### config.mk
export PLATFORM = ihp-sg13g2
export DESIGN_NAME = ifu_fetch_flat
export DESIGN_NICKNAME = d
export VERILOG_FILES = /design/src/rtl/ifu_pkg.sv /design/src/rtl/ifu_fetch_if.sv /design/src/rtl/ifu_fetch.sv /design/src/flat_wrapper.sv
export SDC_FILE = /design/constraint.sdc
export NUM_CORES = 1
export LEC_CHECK = 0
export BUFFER_PORTS_ARGS = -buffer_cell sg13g2_buf_2
export CAP_MARGIN = 40
export CORE_MARGIN = 20
export CORE_UTILIZATION = 50
export DETAILED_ROUTE_END_ITERATION = 8
export PLACE_DENSITY = 0.86
export SLEW_MARGIN = 30
export SYNTH_ARGS = -nofsm -noshare
export SYNTH_HDL_FRONTEND = slang
export SYNTH_SLANG_ARGS = --single-unit
### constraint.sdc
create_clock -name clk -period 1.5 [get_ports clk]
set_clock_uncertainty 0.2 [all_clocks]
set_input_delay 0.225 -clock clk [delete_from_list [all_inputs] [get_ports clk]]
set_output_delay 0.225 -clock clk [all_outputs]
set_load 0.01 [all_outputs]
### src/rtl/ifu_pkg.sv
// Shared types and constants for the instruction fetch unit.
package ifu_pkg;

    localparam int XLEN = 64;
    localparam int ILEN = 32;

    localparam logic [XLEN-1:0] RESET_VECTOR_DEF = 64'h0000_0000_8000_0000;
    localparam logic [ILEN-1:0] NOP_INST         = 32'h0000_0013;

    typedef enum logic [2:0] {
        IFU_REQ  = 3'd0,
        IFU_WAIT = 3'd1,
        IFU_OUT  = 3'd2,
        IFU_IDLE = 3'd3,
        IFU_DROP = 3'd4
    } ifu_state_t;

    function automatic logic is_misaligned(input logic [XLEN-1:0] pc);
        return (pc[1:0] != 2'b00);
    endfunction

endpackage

### src/rtl/ifu_fetch_if.sv
// Instruction-memory request/response bus plus the decode hand-off, seen from the fetch unit (master).
interface ifu_fetch_if;
    import ifu_pkg::*;

    logic            imem_req_valid;
    logic            imem_req_ready;
    logic [XLEN-1:0] imem_req_addr;
    logic            imem_rsp_valid;
    logic [ILEN-1:0] imem_rsp_data;
    logic            imem_rsp_err;
    logic            inst_valid;
    logic            inst_ready;
    logic [ILEN-1:0] inst;
    logic [XLEN-1:0] inst_pc;
    logic            inst_fault;

    modport master (
        output imem_req_valid, imem_req_addr, inst_valid, inst, inst_pc, inst_fault,
        input  imem_req_ready, imem_rsp_valid, imem_rsp_data, imem_rsp_err, inst_ready
    );

    modport slave (
        input  imem_req_valid, imem_req_addr, inst_valid, inst, inst_pc, inst_fault,
        output imem_req_ready, imem_rsp_valid, imem_rsp_data, imem_rsp_err, inst_ready
    );

endinterface

### src/rtl/ifu_fetch.sv
// Instruction fetch unit: architectural PC, single-outstanding imem read FSM, registered decode output.
// Optional macro IFU_MISALIGN_CHECK_EN: a misaligned PC faults locally with a NOP instead of reaching memory.
module ifu_fetch
    import ifu_pkg::*;
#(
    parameter logic [XLEN-1:0] RESET_VECTOR = RESET_VECTOR_DEF
) (
    input  logic            clk,
    input  logic            rst,
    output logic [XLEN-1:0] pc_o,
    input  logic [XLEN-1:0] dnpc_i,
    input  logic            pc_update_i,
    input  logic            flush_i,
    input  logic [XLEN-1:0] flush_pc_i,
    ifu_fetch_if.master     bus
);

    ifu_state_t      r_state;
    ifu_state_t      w_next_state;
    logic [XLEN-1:0] r_pc;
    logic [XLEN-1:0] r_inst_pc;
    logic [ILEN-1:0] r_inst;
    logic            r_inst_fault;
    logic            w_misalign;
    logic            w_req_valid;
    logic            w_inst_valid;
    logic            w_req_fire;
    logic            w_rsp_take;
    logic            w_local_fault;

`ifdef IFU_MISALIGN_CHECK_EN
    assign w_misalign = is_misaligned(r_pc);
`else
    assign w_misalign = 1'b0;
`endif

    assign w_req_fire    = w_req_valid & bus.imem_req_ready;
    assign w_rsp_take    = (r_state == IFU_WAIT) & bus.imem_rsp_valid & ~flush_i;
    assign w_local_fault = (r_state == IFU_REQ) & w_misalign & ~flush_i;

    // State register.
    always_ff @(posedge clk) begin
        if (rst) begin
            r_state <= IFU_REQ;
        end else begin
            r_state <= w_next_state;
        end
    end

    // Next-state logic; a flush redirects, but an accepted request still owes one response (DROP).
    always_comb begin
        w_next_state = r_state;
        case (r_state)
            IFU_REQ: begin
                if (flush_i) begin
                    w_next_state = w_req_fire ? IFU_DROP : IFU_REQ;
                end else if (w_misalign) begin
                    w_next_state = IFU_OUT;
                end else if (w_req_fire) begin
                    w_next_state = IFU_WAIT;
                end else begin
                    w_next_state = IFU_REQ;
                end
            end
            IFU_WAIT: begin
                if (bus.imem_rsp_valid) begin
                    w_next_state = flush_i ? IFU_REQ : IFU_OUT;
                end else begin
                    w_next_state = flush_i ? IFU_DROP : IFU_WAIT;
                end
            end
            IFU_OUT: begin
                if (flush_i) begin
                    w_next_state = IFU_REQ;
                end else if (bus.inst_ready) begin
                    w_next_state = IFU_IDLE;
                end else begin
                    w_next_state = IFU_OUT;
                end
            end
            IFU_IDLE: begin
                if (flush_i || pc_update_i) begin
                    w_next_state = IFU_REQ;
                end else begin
                    w_next_state = IFU_IDLE;
                end
            end
            IFU_DROP: begin
                if (bus.imem_rsp_valid) begin
                    w_next_state = IFU_REQ;
                end else begin
                    w_next_state = IFU_DROP;
                end
            end
            default: w_next_state = IFU_REQ;
        endcase
    end

    // FSM outputs, held inactive while reset is asserted.
    always_comb begin
        w_req_valid  = 1'b0;
        w_inst_valid = 1'b0;
        if (rst) begin
            w_req_valid  = 1'b0;
            w_inst_valid = 1'b0;
        end else begin
            case (r_state)
                IFU_REQ: w_req_valid  = ~w_misalign;
                IFU_OUT: w_inst_valid = 1'b1;
                default: begin
                    w_req_valid  = 1'b0;
                    w_inst_valid = 1'b0;
                end
            endcase
        end
    end

    // PC register: flush beats a retire, and a retire is only honoured in IDLE.
    always_ff @(posedge clk) begin
        if (rst) begin
            r_pc <= RESET_VECTOR;
        end else if (flush_i) begin
            r_pc <= flush_pc_i;
        end else if ((r_state == IFU_IDLE) && pc_update_i) begin
            r_pc <= dnpc_i;
        end else begin
            r_pc <= r_pc;
        end
    end

    // Decode output registers.
    always_ff @(posedge clk) begin
        if (rst) begin
            r_inst       <= {ILEN{1'b0}};
            r_inst_pc    <= {XLEN{1'b0}};
            r_inst_fault <= 1'b0;
        end else if (w_rsp_take) begin
            r_inst       <= bus.imem_rsp_data;
            r_inst_pc    <= r_pc;
            r_inst_fault <= bus.imem_rsp_err;
        end else if (w_local_fault) begin
            r_inst       <= NOP_INST;
            r_inst_pc    <= r_pc;
            r_inst_fault <= 1'b1;
        end else begin
            r_inst       <= r_inst;
            r_inst_pc    <= r_inst_pc;
            r_inst_fault <= r_inst_fault;
        end
    end

    assign pc_o               = r_pc;
    assign bus.imem_req_valid = w_req_valid;
    assign bus.imem_req_addr  = r_pc;
    assign bus.inst_valid     = w_inst_valid;
    assign bus.inst           = r_inst;
    assign bus.inst_pc        = r_inst_pc;
    assign bus.inst_fault     = r_inst_fault;

endmodule

### src/flat_wrapper.sv
// flat-port wrapper written by rule: the top's interface ports become plain ports
module ifu_fetch_flat import ifu_pkg::*;
#(
    parameter logic [XLEN-1:0] RESET_VECTOR = RESET_VECTOR_DEF
)
  (clk, rst, pc_o, dnpc_i, pc_update_i, flush_i, flush_pc_i, bus_imem_req_valid, bus_imem_req_addr, bus_inst_valid, bus_inst, bus_inst_pc, bus_inst_fault, bus_imem_req_ready, bus_imem_rsp_valid, bus_imem_rsp_data, bus_imem_rsp_err, bus_inst_ready);
  ifu_fetch_if bus_i ();
  input  logic clk;
  input  logic rst;
  output logic [XLEN-1:0] pc_o;
  input  logic [XLEN-1:0] dnpc_i;
  input  logic pc_update_i;
  input  logic flush_i;
  input  logic [XLEN-1:0] flush_pc_i;
  output wire logic [$bits(bus_i.imem_req_valid)-1:0] bus_imem_req_valid;
  output wire logic [$bits(bus_i.imem_req_addr)-1:0] bus_imem_req_addr;
  output wire logic [$bits(bus_i.inst_valid)-1:0] bus_inst_valid;
  output wire logic [$bits(bus_i.inst)-1:0] bus_inst;
  output wire logic [$bits(bus_i.inst_pc)-1:0] bus_inst_pc;
  output wire logic [$bits(bus_i.inst_fault)-1:0] bus_inst_fault;
  input wire logic [$bits(bus_i.imem_req_ready)-1:0] bus_imem_req_ready;
  input wire logic [$bits(bus_i.imem_rsp_valid)-1:0] bus_imem_rsp_valid;
  input wire logic [$bits(bus_i.imem_rsp_data)-1:0] bus_imem_rsp_data;
  input wire logic [$bits(bus_i.imem_rsp_err)-1:0] bus_imem_rsp_err;
  input wire logic [$bits(bus_i.inst_ready)-1:0] bus_inst_ready;
  assign bus_imem_req_valid = bus_i.imem_req_valid;
  assign bus_imem_req_addr = bus_i.imem_req_addr;
  assign bus_inst_valid = bus_i.inst_valid;
  assign bus_inst = bus_i.inst;
  assign bus_inst_pc = bus_i.inst_pc;
  assign bus_inst_fault = bus_i.inst_fault;
  assign bus_i.imem_req_ready = bus_imem_req_ready;
  assign bus_i.imem_rsp_valid = bus_imem_rsp_valid;
  assign bus_i.imem_rsp_data = bus_imem_rsp_data;
  assign bus_i.imem_rsp_err = bus_imem_rsp_err;
  assign bus_i.inst_ready = bus_inst_ready;
  ifu_fetch #(.RESET_VECTOR(RESET_VECTOR)) u_core (.clk(clk), .rst(rst), .pc_o(pc_o), .dnpc_i(dnpc_i), .pc_update_i(pc_update_i), .flush_i(flush_i), .flush_pc_i(flush_pc_i), .bus(bus_i));
endmodule
==> out/summary.txt, run 1 <==
Worst-path clk slew = 0.03 ns
Synth Instances = 863
slew margin rel. = 91.8%
detailed-placement wirelength estimate = 32200 um
synthesized flop and latch total = 164
GRT overflow = 0
DRT Wirelength = 50400 um
share of cells above drive strength 1 = 30.8%
max-fanout violation count = 1
total area of sequential cells = 8030 um^2
worst skew pair latency = 0.37 ns
core area = 31000 um^2
most common cell after layout, fill and taps aside = buf_2
Port-buffer cells = 394
mean routed wirelength per cell = 31.2 um
Critical Path Start Type = input port
synth warn = 1
Crit path max-delay family = buffers and inverters
fin crit period = 1.48 ns
fin util = 79.6%
CP endpoint kind = flip-flop
Die Height = 219 um
FP Rows = 46
Int Pwr = 10.0 mW
simple-gate share of the synthesized area = 18.6%
failing checks = max-fanout violations
clock sinks = 164
number of buffers and inverters on the critical path = 5
Tap Count = 0
required time worst endpoint = 1.55 ns
Post-Syn Area = 16000 um^2
Gate power share = 10.8%
CP arrival = 1.53 ns
Yosys top cell by area = dfrbpq_1
largest cells by area after synthesis = dfrbpq_1 50%, mux2_1 18%, nor2b_1 11%, buf_1 3.9%, a21oi_1 3.7%
Via Count = 8857
max incr delay on CP = 0.38 ns
buffer depth of the longest clock path = 3
die extent in x = 219 um
Area growth, synth to finish = 54.3%
commonest non-fill, non-tap cells in the layout = 416 x buf_2, 195 x nor2b_1, 165 x dlygate4sd3_1, 164 x dfrbpq_1, 164 x tiehi
final std cells w/o fill = 1617
Max Slew Vio Count = 0
mux cell area share after synthesis = 18.6%
min-delay worst type = in -> reg
Seq/Total Area, Yosys = 50.1%
Clock power frac = 38.3%
xor and xnor area share after synthesis = 0%
Max VDD drop = 6110 uV
antenna violations before repair = 0
Switching Fraction = 17.3%
# diodes = 0
fmax = 0.676 GHz
area of the multi-input gates = 6550 um^2
GRT Overall Usage = 13.6%
largest family of logic cells by synthesized area = simple AND/OR/NAND/NOR gates
vias per cell = 5.48
outcome = finished with violations
Placed Cells = 1397
switching pwr = 2.09 mW
critical path class = in -> reg
Nets = 1783
starting density of the core = 51.6%
largest net degree at the start of global routing = 17
CP cell instances = dlygate4sd3_1, buf_4, buf_2, buf_8, buf_1, nand2_1, a21oi_1, mux2_1
first-pass GRT wire length = 73200 um
P_leak = 674 nW
compound-cell area share of the yosys netlist = 3.76%
synthesized area per cell = 18.6 um^2
Pre-antenna DRT Iters = 4
maxcap violations = 0
worst slew pin tran = 0.206 ns
GPL Wtd Cong = 0.631
crit path max fanout = 8
Slowest cell on crit path = dlygate4sd3_1
vias in the first global route = 9010
Synth top area share = 50.1%
H-tree depth = 5
pwr dens = 489 nW/um^2
final hold violation count = 0
library cells used by synthesis = 26
Tcrit/Tclk final = 98.6%
Final setup violation count = 0
clk root buf = buf_8
die area = 48000 um^2
CTS tree = done
# fillers = 1006
sequential fraction of design power = 50.9%
Iter 0 DRT Violations = 540
antenna-violating nets left = 0
# DRC = 0
Ports = 395
cts bufs inserted = 49
unrepaired setup endpoints after global routing = true
[worst paths after layout]
| kind | slack, ns | to | depth (start not counted) | from |
|---|---|---|---|---|
| worst max-delay path | 0.02 | u_core.bus.imem_req_addr[22] | 8 | flush_i |
| worst min-delay path | 0.02 | u_core.bus.imem_req_addr[31] | 4 | flush_pc_i[31] |
| worst max register to register | 0.12 | u_core.bus.inst[5] | 6 | u_core.r_state[0] |
| worst min register to register | 0.18 | u_core.bus.inst[23] | 2 | u_core.bus.inst[23] |
[layer usage]
metal   routed length [um]  global-route usage [%]  up-vias  part of all wire, %
Metal2               26700                    36.1     4193                   53
Metal1                   -                       -     4244                    -
Metal3               20300                    18.8      412                   40
Metal5                  14                       0        -                0.028
Metal4                3390                    1.80        8                  6.7
[flip-flops by register name, summed over array words and instances (netlist names)]
signal / count
u_core.bus.inst_fault: 1
u_core.bus.imem_req_addr: 64
u_core.r_state: 3
u_core.bus.inst_pc: 64
u_core.bus.inst: 32
[cells by family after synthesis]
family,after synthesis
simple gates,337
flops,164
mux,163
buf+inv,132
compound gates,66
other cells,1
[tightest hold or removal path, stage by stage]
cell and delay [ns]:
buf_2 0.05, mux2_1 0.10, or2_1 0.07, mux2_1 0.08
[through the flow]
step | setup TNS [ns] | setup WS [ns] | total power [mW] | hold WS, ns | cell area, um^2
2_1_floorplan | 0 | 0.260 | 6.75 | 0.168 | 17200
3_3_place_gp | 0 | 0.0667 | 7.13 | 0.172 | 20400
3_5_place_dp | 0 | 0.0194 | 7.15 | 0.172 | 20500
4_1_cts | 0 | 0.0236 | 12.0 | 0.000735 | 24700
5_1_grt | -0.00105 | -0.00105 | 12.4 | 0.00291 | 24700
6_report | 0 | 0.0213 | 12.1 | 0.0222 | 24700
[cells in the mapped netlist, drive strengths merged]
cell type and count:
nand2b 63, inv 2, nand2 64, a21o 1
or3 3, buf 130, mux2 163, a21oi 65
nor2b 195, nor2 2, nand4 1, dfrbpq 164
tiehi 1, nand3 1, nor4 3, or2 4
and2 1
[area by class of cell]
cell class | count | share of cell area [%]
Multi-Input combinational cell | 566 | 26.5
Inverter | 2 | 0.0440
Tie cell | 164 | 4.81
Sequential cell | 164 | 32.5
Clock inverter | 4 | 0.0881
Timing Repair Buffer | 668 | 30.0
Clock buffer | 49 | 6.08
[power by group through the flow]
| stage | logic, mW | clock network (mW) | registers [mW] |
|---|---|---|---|
| after detailed placement | 0.958 | 0 | 6.19 |
| after CTS | 1.23 | 4.62 | 6.15 |
| after floorplan | 0.553 | 0 | 6.19 |
| after global placement | 0.939 | 0 | 6.19 |
| final | 1.31 | 4.63 | 6.16 |
| after global routing | 1.38 | 4.85 | 6.16 |
[timing repair]
action,CTS,global route
setup endpoints to repair,0,33
setup buffers,0,2
hold buffers,165,1
gates resized for setup,0,8
hold endpoints to repair,98,1
No activity file was read; power rests on OpenSTA's default activity.
==> run 2, diff against run 1 <==
==> constraint.sdc (replaced) <==
create_clock -name clk -period 1.5 [get_ports clk]
set_clock_uncertainty 0.2 [all_clocks]
set_input_delay 0.15 -clock clk [delete_from_list [all_inputs] [get_ports clk]]
set_output_delay 0.15 -clock clk [all_outputs]
set_load 0.01 [all_outputs]
==> run 2 against run 1 <==
Against the previous run: the run still ends with max-fanout violations unresolved; hold slack lost 0.00069 ns; cell area shrank 0.11%; non-clock buffer count grew 4.
==> out/summary.txt, run 2 (synthesis results as in run 1) <==
# diodes = 0 (unchanged)
CP endpoint = u_core.bus.imem_req_addr[50]
fmax = 0.684 GHz (+1.1%)
critical path class = in -> reg
die extent in x = 219 um (unchanged)
Ports = 395 (unchanged)
Pre-antenna DRT Iters = 5 (+1)
failing checks = max-fanout violations
Final setup violation count = 0 (unchanged)
cts bufs inserted = 49 (unchanged)
GPL Wtd Cong = 0.632 (+0.21%)
worst slew pin tran = 0.213 ns (+0.00671 ns)
sequential fraction of design power = 50.7% (-0.2 points)
WHS = 0.0215 ns (-0.000695 ns)
required time worst endpoint = 1.55 ns (about the same)
fin crit period = 1.46 ns (-0.0157 ns)
first-pass GRT wire length = 72100 um (-1.5%)
Max VDD drop = 8110 uV (+33%)
Metal2 wire length = 26200 um (-2.0%)
clk root buf = buf_8
Die Height = 219 um (unchanged)
switching pwr = 2.12 mW (+1.6%)
CTS tree = done
core area = 31000 um^2 (unchanged)
Clock power frac = 38.5% (+0.2 points)
# DRC = 0 (unchanged)
final hold violation count = 0 (unchanged)
detailed-placement wirelength estimate = 31800 um (-1.2%)
routed wl Metal4 = 2920 um (-14%)
Nets = 1787 (+0.22%)
Worst-path clk slew = 0.03 ns (about the same)
Iter 0 DRT Violations = 571 (+5.7%)
mean routed wirelength per cell = 30.5 um (-2.1%)
buffer depth of the longest clock path = 3 (unchanged)
Critical Path Start Type = input port
max-fanout violation count = 1 (unchanged)
antenna violations before repair = 0 (unchanged)
commonest non-fill, non-tap cells in the layout = 416 x buf_2, 195 x nor2b_1, 167 x dlygate4sd3_1, 164 x tiehi, 163 x dfrbpq_1
post-CTS setup buffer count = 0 (unchanged)
vias in the first global route = 8896 (-1.3%)
Area growth, synth to finish = 54.2%
area of the multi-input gates = 6550 um^2 (unchanged)
DRT Wirelength = 49500 um (-1.9%)
Max Slew Vio Count = 0 (unchanged)
crit path max fanout = 7 (-1)
min-delay worst type = in -> reg
H-tree depth = 5 (unchanged)
fin util = 79.5% (-0.088 points)
share of cells above drive strength 1 = 30.6% (-0.20 points)
vias per cell = 5.42 (-1.1%)
Reg2Reg Depth = 6 (unchanged)
maxcap violations = 0 (unchanged)
Tap Count = 0 (unchanged)
CP endpoint kind = flip-flop
routed length on Metal3 = 20300 um (+0.26%)
worst skew pair latency = 0.37 ns (about the same)
CP arrival = 1.51 ns (-0.02 ns)
pwr dens = 491 nW/um^2 (+0.47%)
Switching Fraction = 17.5% (+0.21 points)
P_leak = 672 nW (-0.32%)
GRT overflow = 0 (unchanged)
clock sinks = 164 (unchanged)
Worst Setup SP = flush_i
die area = 48000 um^2 (unchanged)
starting density of the core = 51.6% (unchanged)
antenna-violating nets left = 0 (unchanged)
Crit Reg-Reg Endpoint = u_core.bus.inst_pc[7]
most common cell after layout, fill and taps aside = buf_2
Tcrit/Tclk final = 97.5% (-1.0 points)
total area of sequential cells = 8040 um^2 (about the same)
largest net degree at the start of global routing = 17 (unchanged)
outcome = finished with violations
Via Count = 8781 (-0.86%)
GRT Overall Usage = 13.4% (-0.25 points)
Int Pwr = 10.0 mW (+0.10%)
Gate power share = 10.8% (about the same)
# fillers = 1029 (+2.3%)
Port-buffer cells = 394 (unchanged)
FF-to-FF setup slack = 0.10 ns (-0.02 ns)
RR Startpoint = u_core.r_state[0]
FP Rows = 46 (unchanged)
unrepaired setup endpoints after global routing = false
slew margin rel. = 91.5% (-0.27 points)
## run 2: cell count changes in the layout (fill, tap and decap cells not counted), sizes merged
| cell | before | now |
|---|---|---|
| buf | 552 | 554 |
| dlygate4sd3 | 165 | 167 |
## run 2: metrics by stage
stage	setup WS, ns	setup TNS (ns)	power (mW)	area, um^2	cells
4_1_cts	0.00620	0	12.0	24700	1621
6_report	0.0370	0	12.1	24700	1621
2_1_floorplan	0.275	0	6.75	17200	1026
3_3_place_gp	0.124	0	7.12	20400	1399
5_1_grt	0.0157	0	12.4	24700	1621
3_5_place_dp	-0.0887	-0.667	7.14	20400	1401
## run 2: critical path: stages
cell and delay [ns]:
buf_2 0.11, buf_2 0.14, buf_1 0.15, buf_1 0.18, nand2b_1 0.13, a21oi_1 0.12
dlygate4sd3_1 0.41, mux2_1 0.11
## run 2: worst min-delay path by stage
stage | startpoint | to | slack (ns) | depth (start not counted)
final | flush_i | u_core.r_state[0] | 0.02 | 4
after CTS | flush_i | u_core.r_state[0] | 0.003 | 4
after global routing | flush_i | u_core.bus.inst_pc[61] | 0.04 | 4
after global placement | u_core.bus.inst[5] | u_core.bus.inst[5] | 0.17 | 2
after floorplan | bus_imem_rsp_valid | u_core.r_state[2] | 0.09 | 2
after detailed placement | u_core.bus.inst_pc[13] | u_core.bus.inst_pc[13] | 0.17 | 2
## run 2: power groups by stage
stage               Combinational (mW)  Clock [mW]  Sequential [mW]
finish                            1.31        4.67             6.16
global route                      1.39        4.89             6.16
CTS                               1.23        4.63             6.15
detailed placement               0.945           0             6.19
global placement                 0.927           0             6.19
floorplan                        0.553           0             6.19
## run 2: cell type report
type / instances / share of cell area [%]
clock buffers: 49 / 6.09
multi-input cells: 566 / 26.5
repair buffers: 672 / 29.9
inverters: 2 / 0.0441
flip-flops and latches: 164 / 32.5
clock inverters: 4 / 0.0882
tie cells: 164 / 4.82
## run 2: repair_timing
item | 4_1_cts | 5_1_grt
endpoints found under the hold margin | 101 | 0
gates resized for setup | 1 | 4
setup endpoints to repair | 8 | 8
pin swaps | 0 | 1
hold buffers | 167 | 0
## run 2: routing by layer
| layer | track usage, % | vias up | share of wire (%) |
|---|---|---|---|
| Metal1 | - | 4249 | - |
| Metal2 | 35.5 | 4095 | 53 |
| Metal3 | 19.0 | 435 | 41 |
| Metal4 | 1.09 | 2 | 5.9 |
| Metal5 | 0 | - | 0 |
==> run 3, diff against run 2 <==
--- a/config.mk
+++ b/config.mk
@@ -11,6 +11,7 @@
 export CORE_UTILIZATION = 50
 export DETAILED_ROUTE_END_ITERATION = 8
 export PLACE_DENSITY = 0.86
+export RECOVER_POWER = 50
 export SLEW_MARGIN = 30
 export SYNTH_ARGS = -nofsm -noshare
 export SYNTH_HDL_FRONTEND = slang
==> run 3 against run 2 <==
Against the previous run: the run still ends with max-fanout violations unresolved; global-route usage unchanged; sequential cell count unchanged; sequential power about the same; critical path type unchanged.
==> out/summary.txt, run 3 (synthesis results as in run 1) <==
Clock power frac = 38.6% (about the same)
Iter 0 DRT Violations = 475 (-17%)
# DRC = 0 (unchanged)
switching pwr = 2.11 mW (-0.51%)
vias in the first global route = 8896 (unchanged)
Pre-antenna DRT Iters = 5 (unchanged)
buffer depth of the longest clock path = 3 (unchanged)
FP Rows = 46 (unchanged)
clock sinks = 164 (unchanged)
CP endpoint kind = flip-flop
Max VDD drop = 6040 uV (-26%)
detailed-placement wirelength estimate = 31800 um (unchanged)
vias per cell = 5.43 (+0.24%)
P_leak = 661 nW (-1.7%)
Die Height = 219 um (unchanged)
core area = 31000 um^2 (unchanged)
Tap Count = 0 (unchanged)
Nets = 1787 (unchanged)
failing checks = max-fanout violations
worst skew pair latency = 0.37 ns (about the same)
crit path max fanout = 7 (unchanged)
H-tree depth = 5 (unchanged)
Critical Path Start Type = input port
CP endpoint = u_core.bus.imem_req_addr[50]
# diodes = 0 (unchanged)
Reg2Reg Depth = 6 (unchanged)
total negative slack = 0 ns (unchanged)
clk root buf = buf_8
die extent in x = 219 um (unchanged)
post-CTS setup buffer count = 0 (unchanged)
die area = 48000 um^2 (unchanged)
WHS = 0.0161 ns (-0.00538 ns)
GRT overflow = 0 (unchanged)
antenna-violating nets left = 0 (unchanged)
# fillers = 1163 (+13%)
Worst-path clk slew = 0.03 ns (about the same)
largest net degree at the start of global routing = 17 (unchanged)
Worst Setup SP = flush_i
Place WS = -0.0887 ns (unchanged)
Area growth, synth to finish = 52.0%
Int Pwr = 9.98 mW (-0.35%)
sequential fraction of design power = 50.9% (+0.2 points)
Ports = 395 (unchanged)
most common cell after layout, fill and taps aside = buf_1
Crit Reg-Reg Endpoint = u_core.bus.inst_pc[7]
fin area = 24300 um^2 (-1.4%)
Power Total = 12.1 mW (-0.38%)
GRT Overall Usage = 13.4% (unchanged)
Switching Fraction = 17.4% (-0.023 points)
CTS tree = done
first-pass GRT wire length = 72100 um (unchanged)
critical path class = in -> reg
fmax = 0.694 GHz (+1.5%)
DRT Wirelength = 49400 um (-0.20%)
GPL Wtd Cong = 0.632 (unchanged)
maxcap violations = 0 (unchanged)
share of cells above drive strength 1 = 18.6% (-12 points)
Via Count = 8802 (+0.24%)
Gate power share = 10.5% (-0.3 points)
cts bufs inserted = 49 (unchanged)
antenna violations before repair = 0 (unchanged)
outcome = finished with violations
CP arrival = 1.49 ns (-0.02 ns)
required time worst endpoint = 1.55 ns (about the same)
starting density of the core = 51.6% (unchanged)
min-delay worst type = in -> reg
Final setup violation count = 0 (unchanged)
Max Slew Vio Count = 0 (unchanged)
Cell Area, Placed = 20400 um^2 (unchanged)
max-fanout violation count = 1 (unchanged)
mean routed wirelength per cell = 30.4 um (-0.20%)
Tcrit/Tclk final = 96.1% (-1.5 points)
final hold violation count = 0 (unchanged)
setup slack after layout = 0.0588 ns (+0.0218 ns)
RR Startpoint = u_core.r_state[0]
commonest non-fill, non-tap cells in the layout = 265 x buf_1, 222 x buf_2, 195 x nor2b_1, 167 x dlygate4sd3_1, 164 x tiehi
fin crit period = 1.44 ns (-0.0218 ns)
pwr dens = 497 nW/um^2 (+1.1%)
slew margin rel. = 91.6% (+0.098 points)
Port-buffer cells = 394 (unchanged)
FF-to-FF setup slack = 0.09 ns (about the same)
worst slew pin tran = 0.210 ns (-0.00245 ns)
unrepaired setup endpoints after global routing = false
## run 3: cell types whose count changed in the layout (fill, tap and decap cells not counted)
cell | previous run | this run
buf_2 | 416 | 222
buf_1 | 71 | 265
## run 3: how the worst min path moves through the flow
stage               depth (start not counted)                     end              startpoint  slack [ns]
floorplan                                   2       u_core.r_state[2]      bus_imem_rsp_valid        0.09
global placement                            2      u_core.bus.inst[5]      u_core.bus.inst[5]        0.17
detailed placement                          2  u_core.bus.inst_pc[13]  u_core.bus.inst_pc[13]        0.17
CTS                                         4       u_core.r_state[0]                 flush_i       0.003
global route                                4  u_core.bus.inst_pc[61]                 flush_i        0.04
finish                                      4       u_core.r_state[0]                 flush_i        0.02
## run 3: stage by stage
| stage | instances | util (%) |
|---|---|---|
| after global placement | 1399 | 65.7 |
| final | 1621 | 78.4 |
| after floorplan | 1026 | - |
| after detailed placement | 1401 | 65.8 |
| after CTS | 1621 | 79.5 |
| after global routing | 1621 | 78.4 |
## run 3: layout make-up
cell class	count	area [um^2]	share of cell area [%]
multi-input cells	566	6550	26.9
clock inverters	4	21.8	0.0894
repair buffers	672	7030	28.9
tie cells	164	1190	4.89
inverters	2	10.9	0.0447
clock buffers	49	1500	6.18
flip-flops and latches	164	8040	33.0
## run 3: per-layer routing
metal,GRT usage (%),up-vias,routed length (um),part of all wire (%)
Metal1,-,4246,-,-
Metal2,35.5,4096,25800,52
Metal3,19.0,456,20300,41
Metal5,0,-,17,0.034
Metal4,1.09,4,3280,6.6
## run 3: power groups by stage
stage	Clock [mW]	Sequential [mW]	Combinational, mW
floorplan	0	6.19	0.553
global placement	0	6.19	0.927
detailed placement	0	6.19	0.945
CTS	4.63	6.15	1.23
global route	4.89	6.16	1.36
finish	4.66	6.15	1.27
## run 3: worst max-delay path, stage by stage
cell and delay [ns]:
buf_2 0.11, buf_2 0.14, buf_1 0.15, buf_1 0.18, nand2b_1 0.13, a21oi_1 0.11
dlygate4sd3_1 0.41, mux2_1 0.11
## run 3: repair_timing
action / in CTS / in global routing
pin swaps: 0 / 1
endpoints found under the hold margin: 101 / 0
gates cloned: 0 / 0
resized for setup: 1 / 4
hold buffers: 167 / 0
setup endpoints to repair: 8 / 8
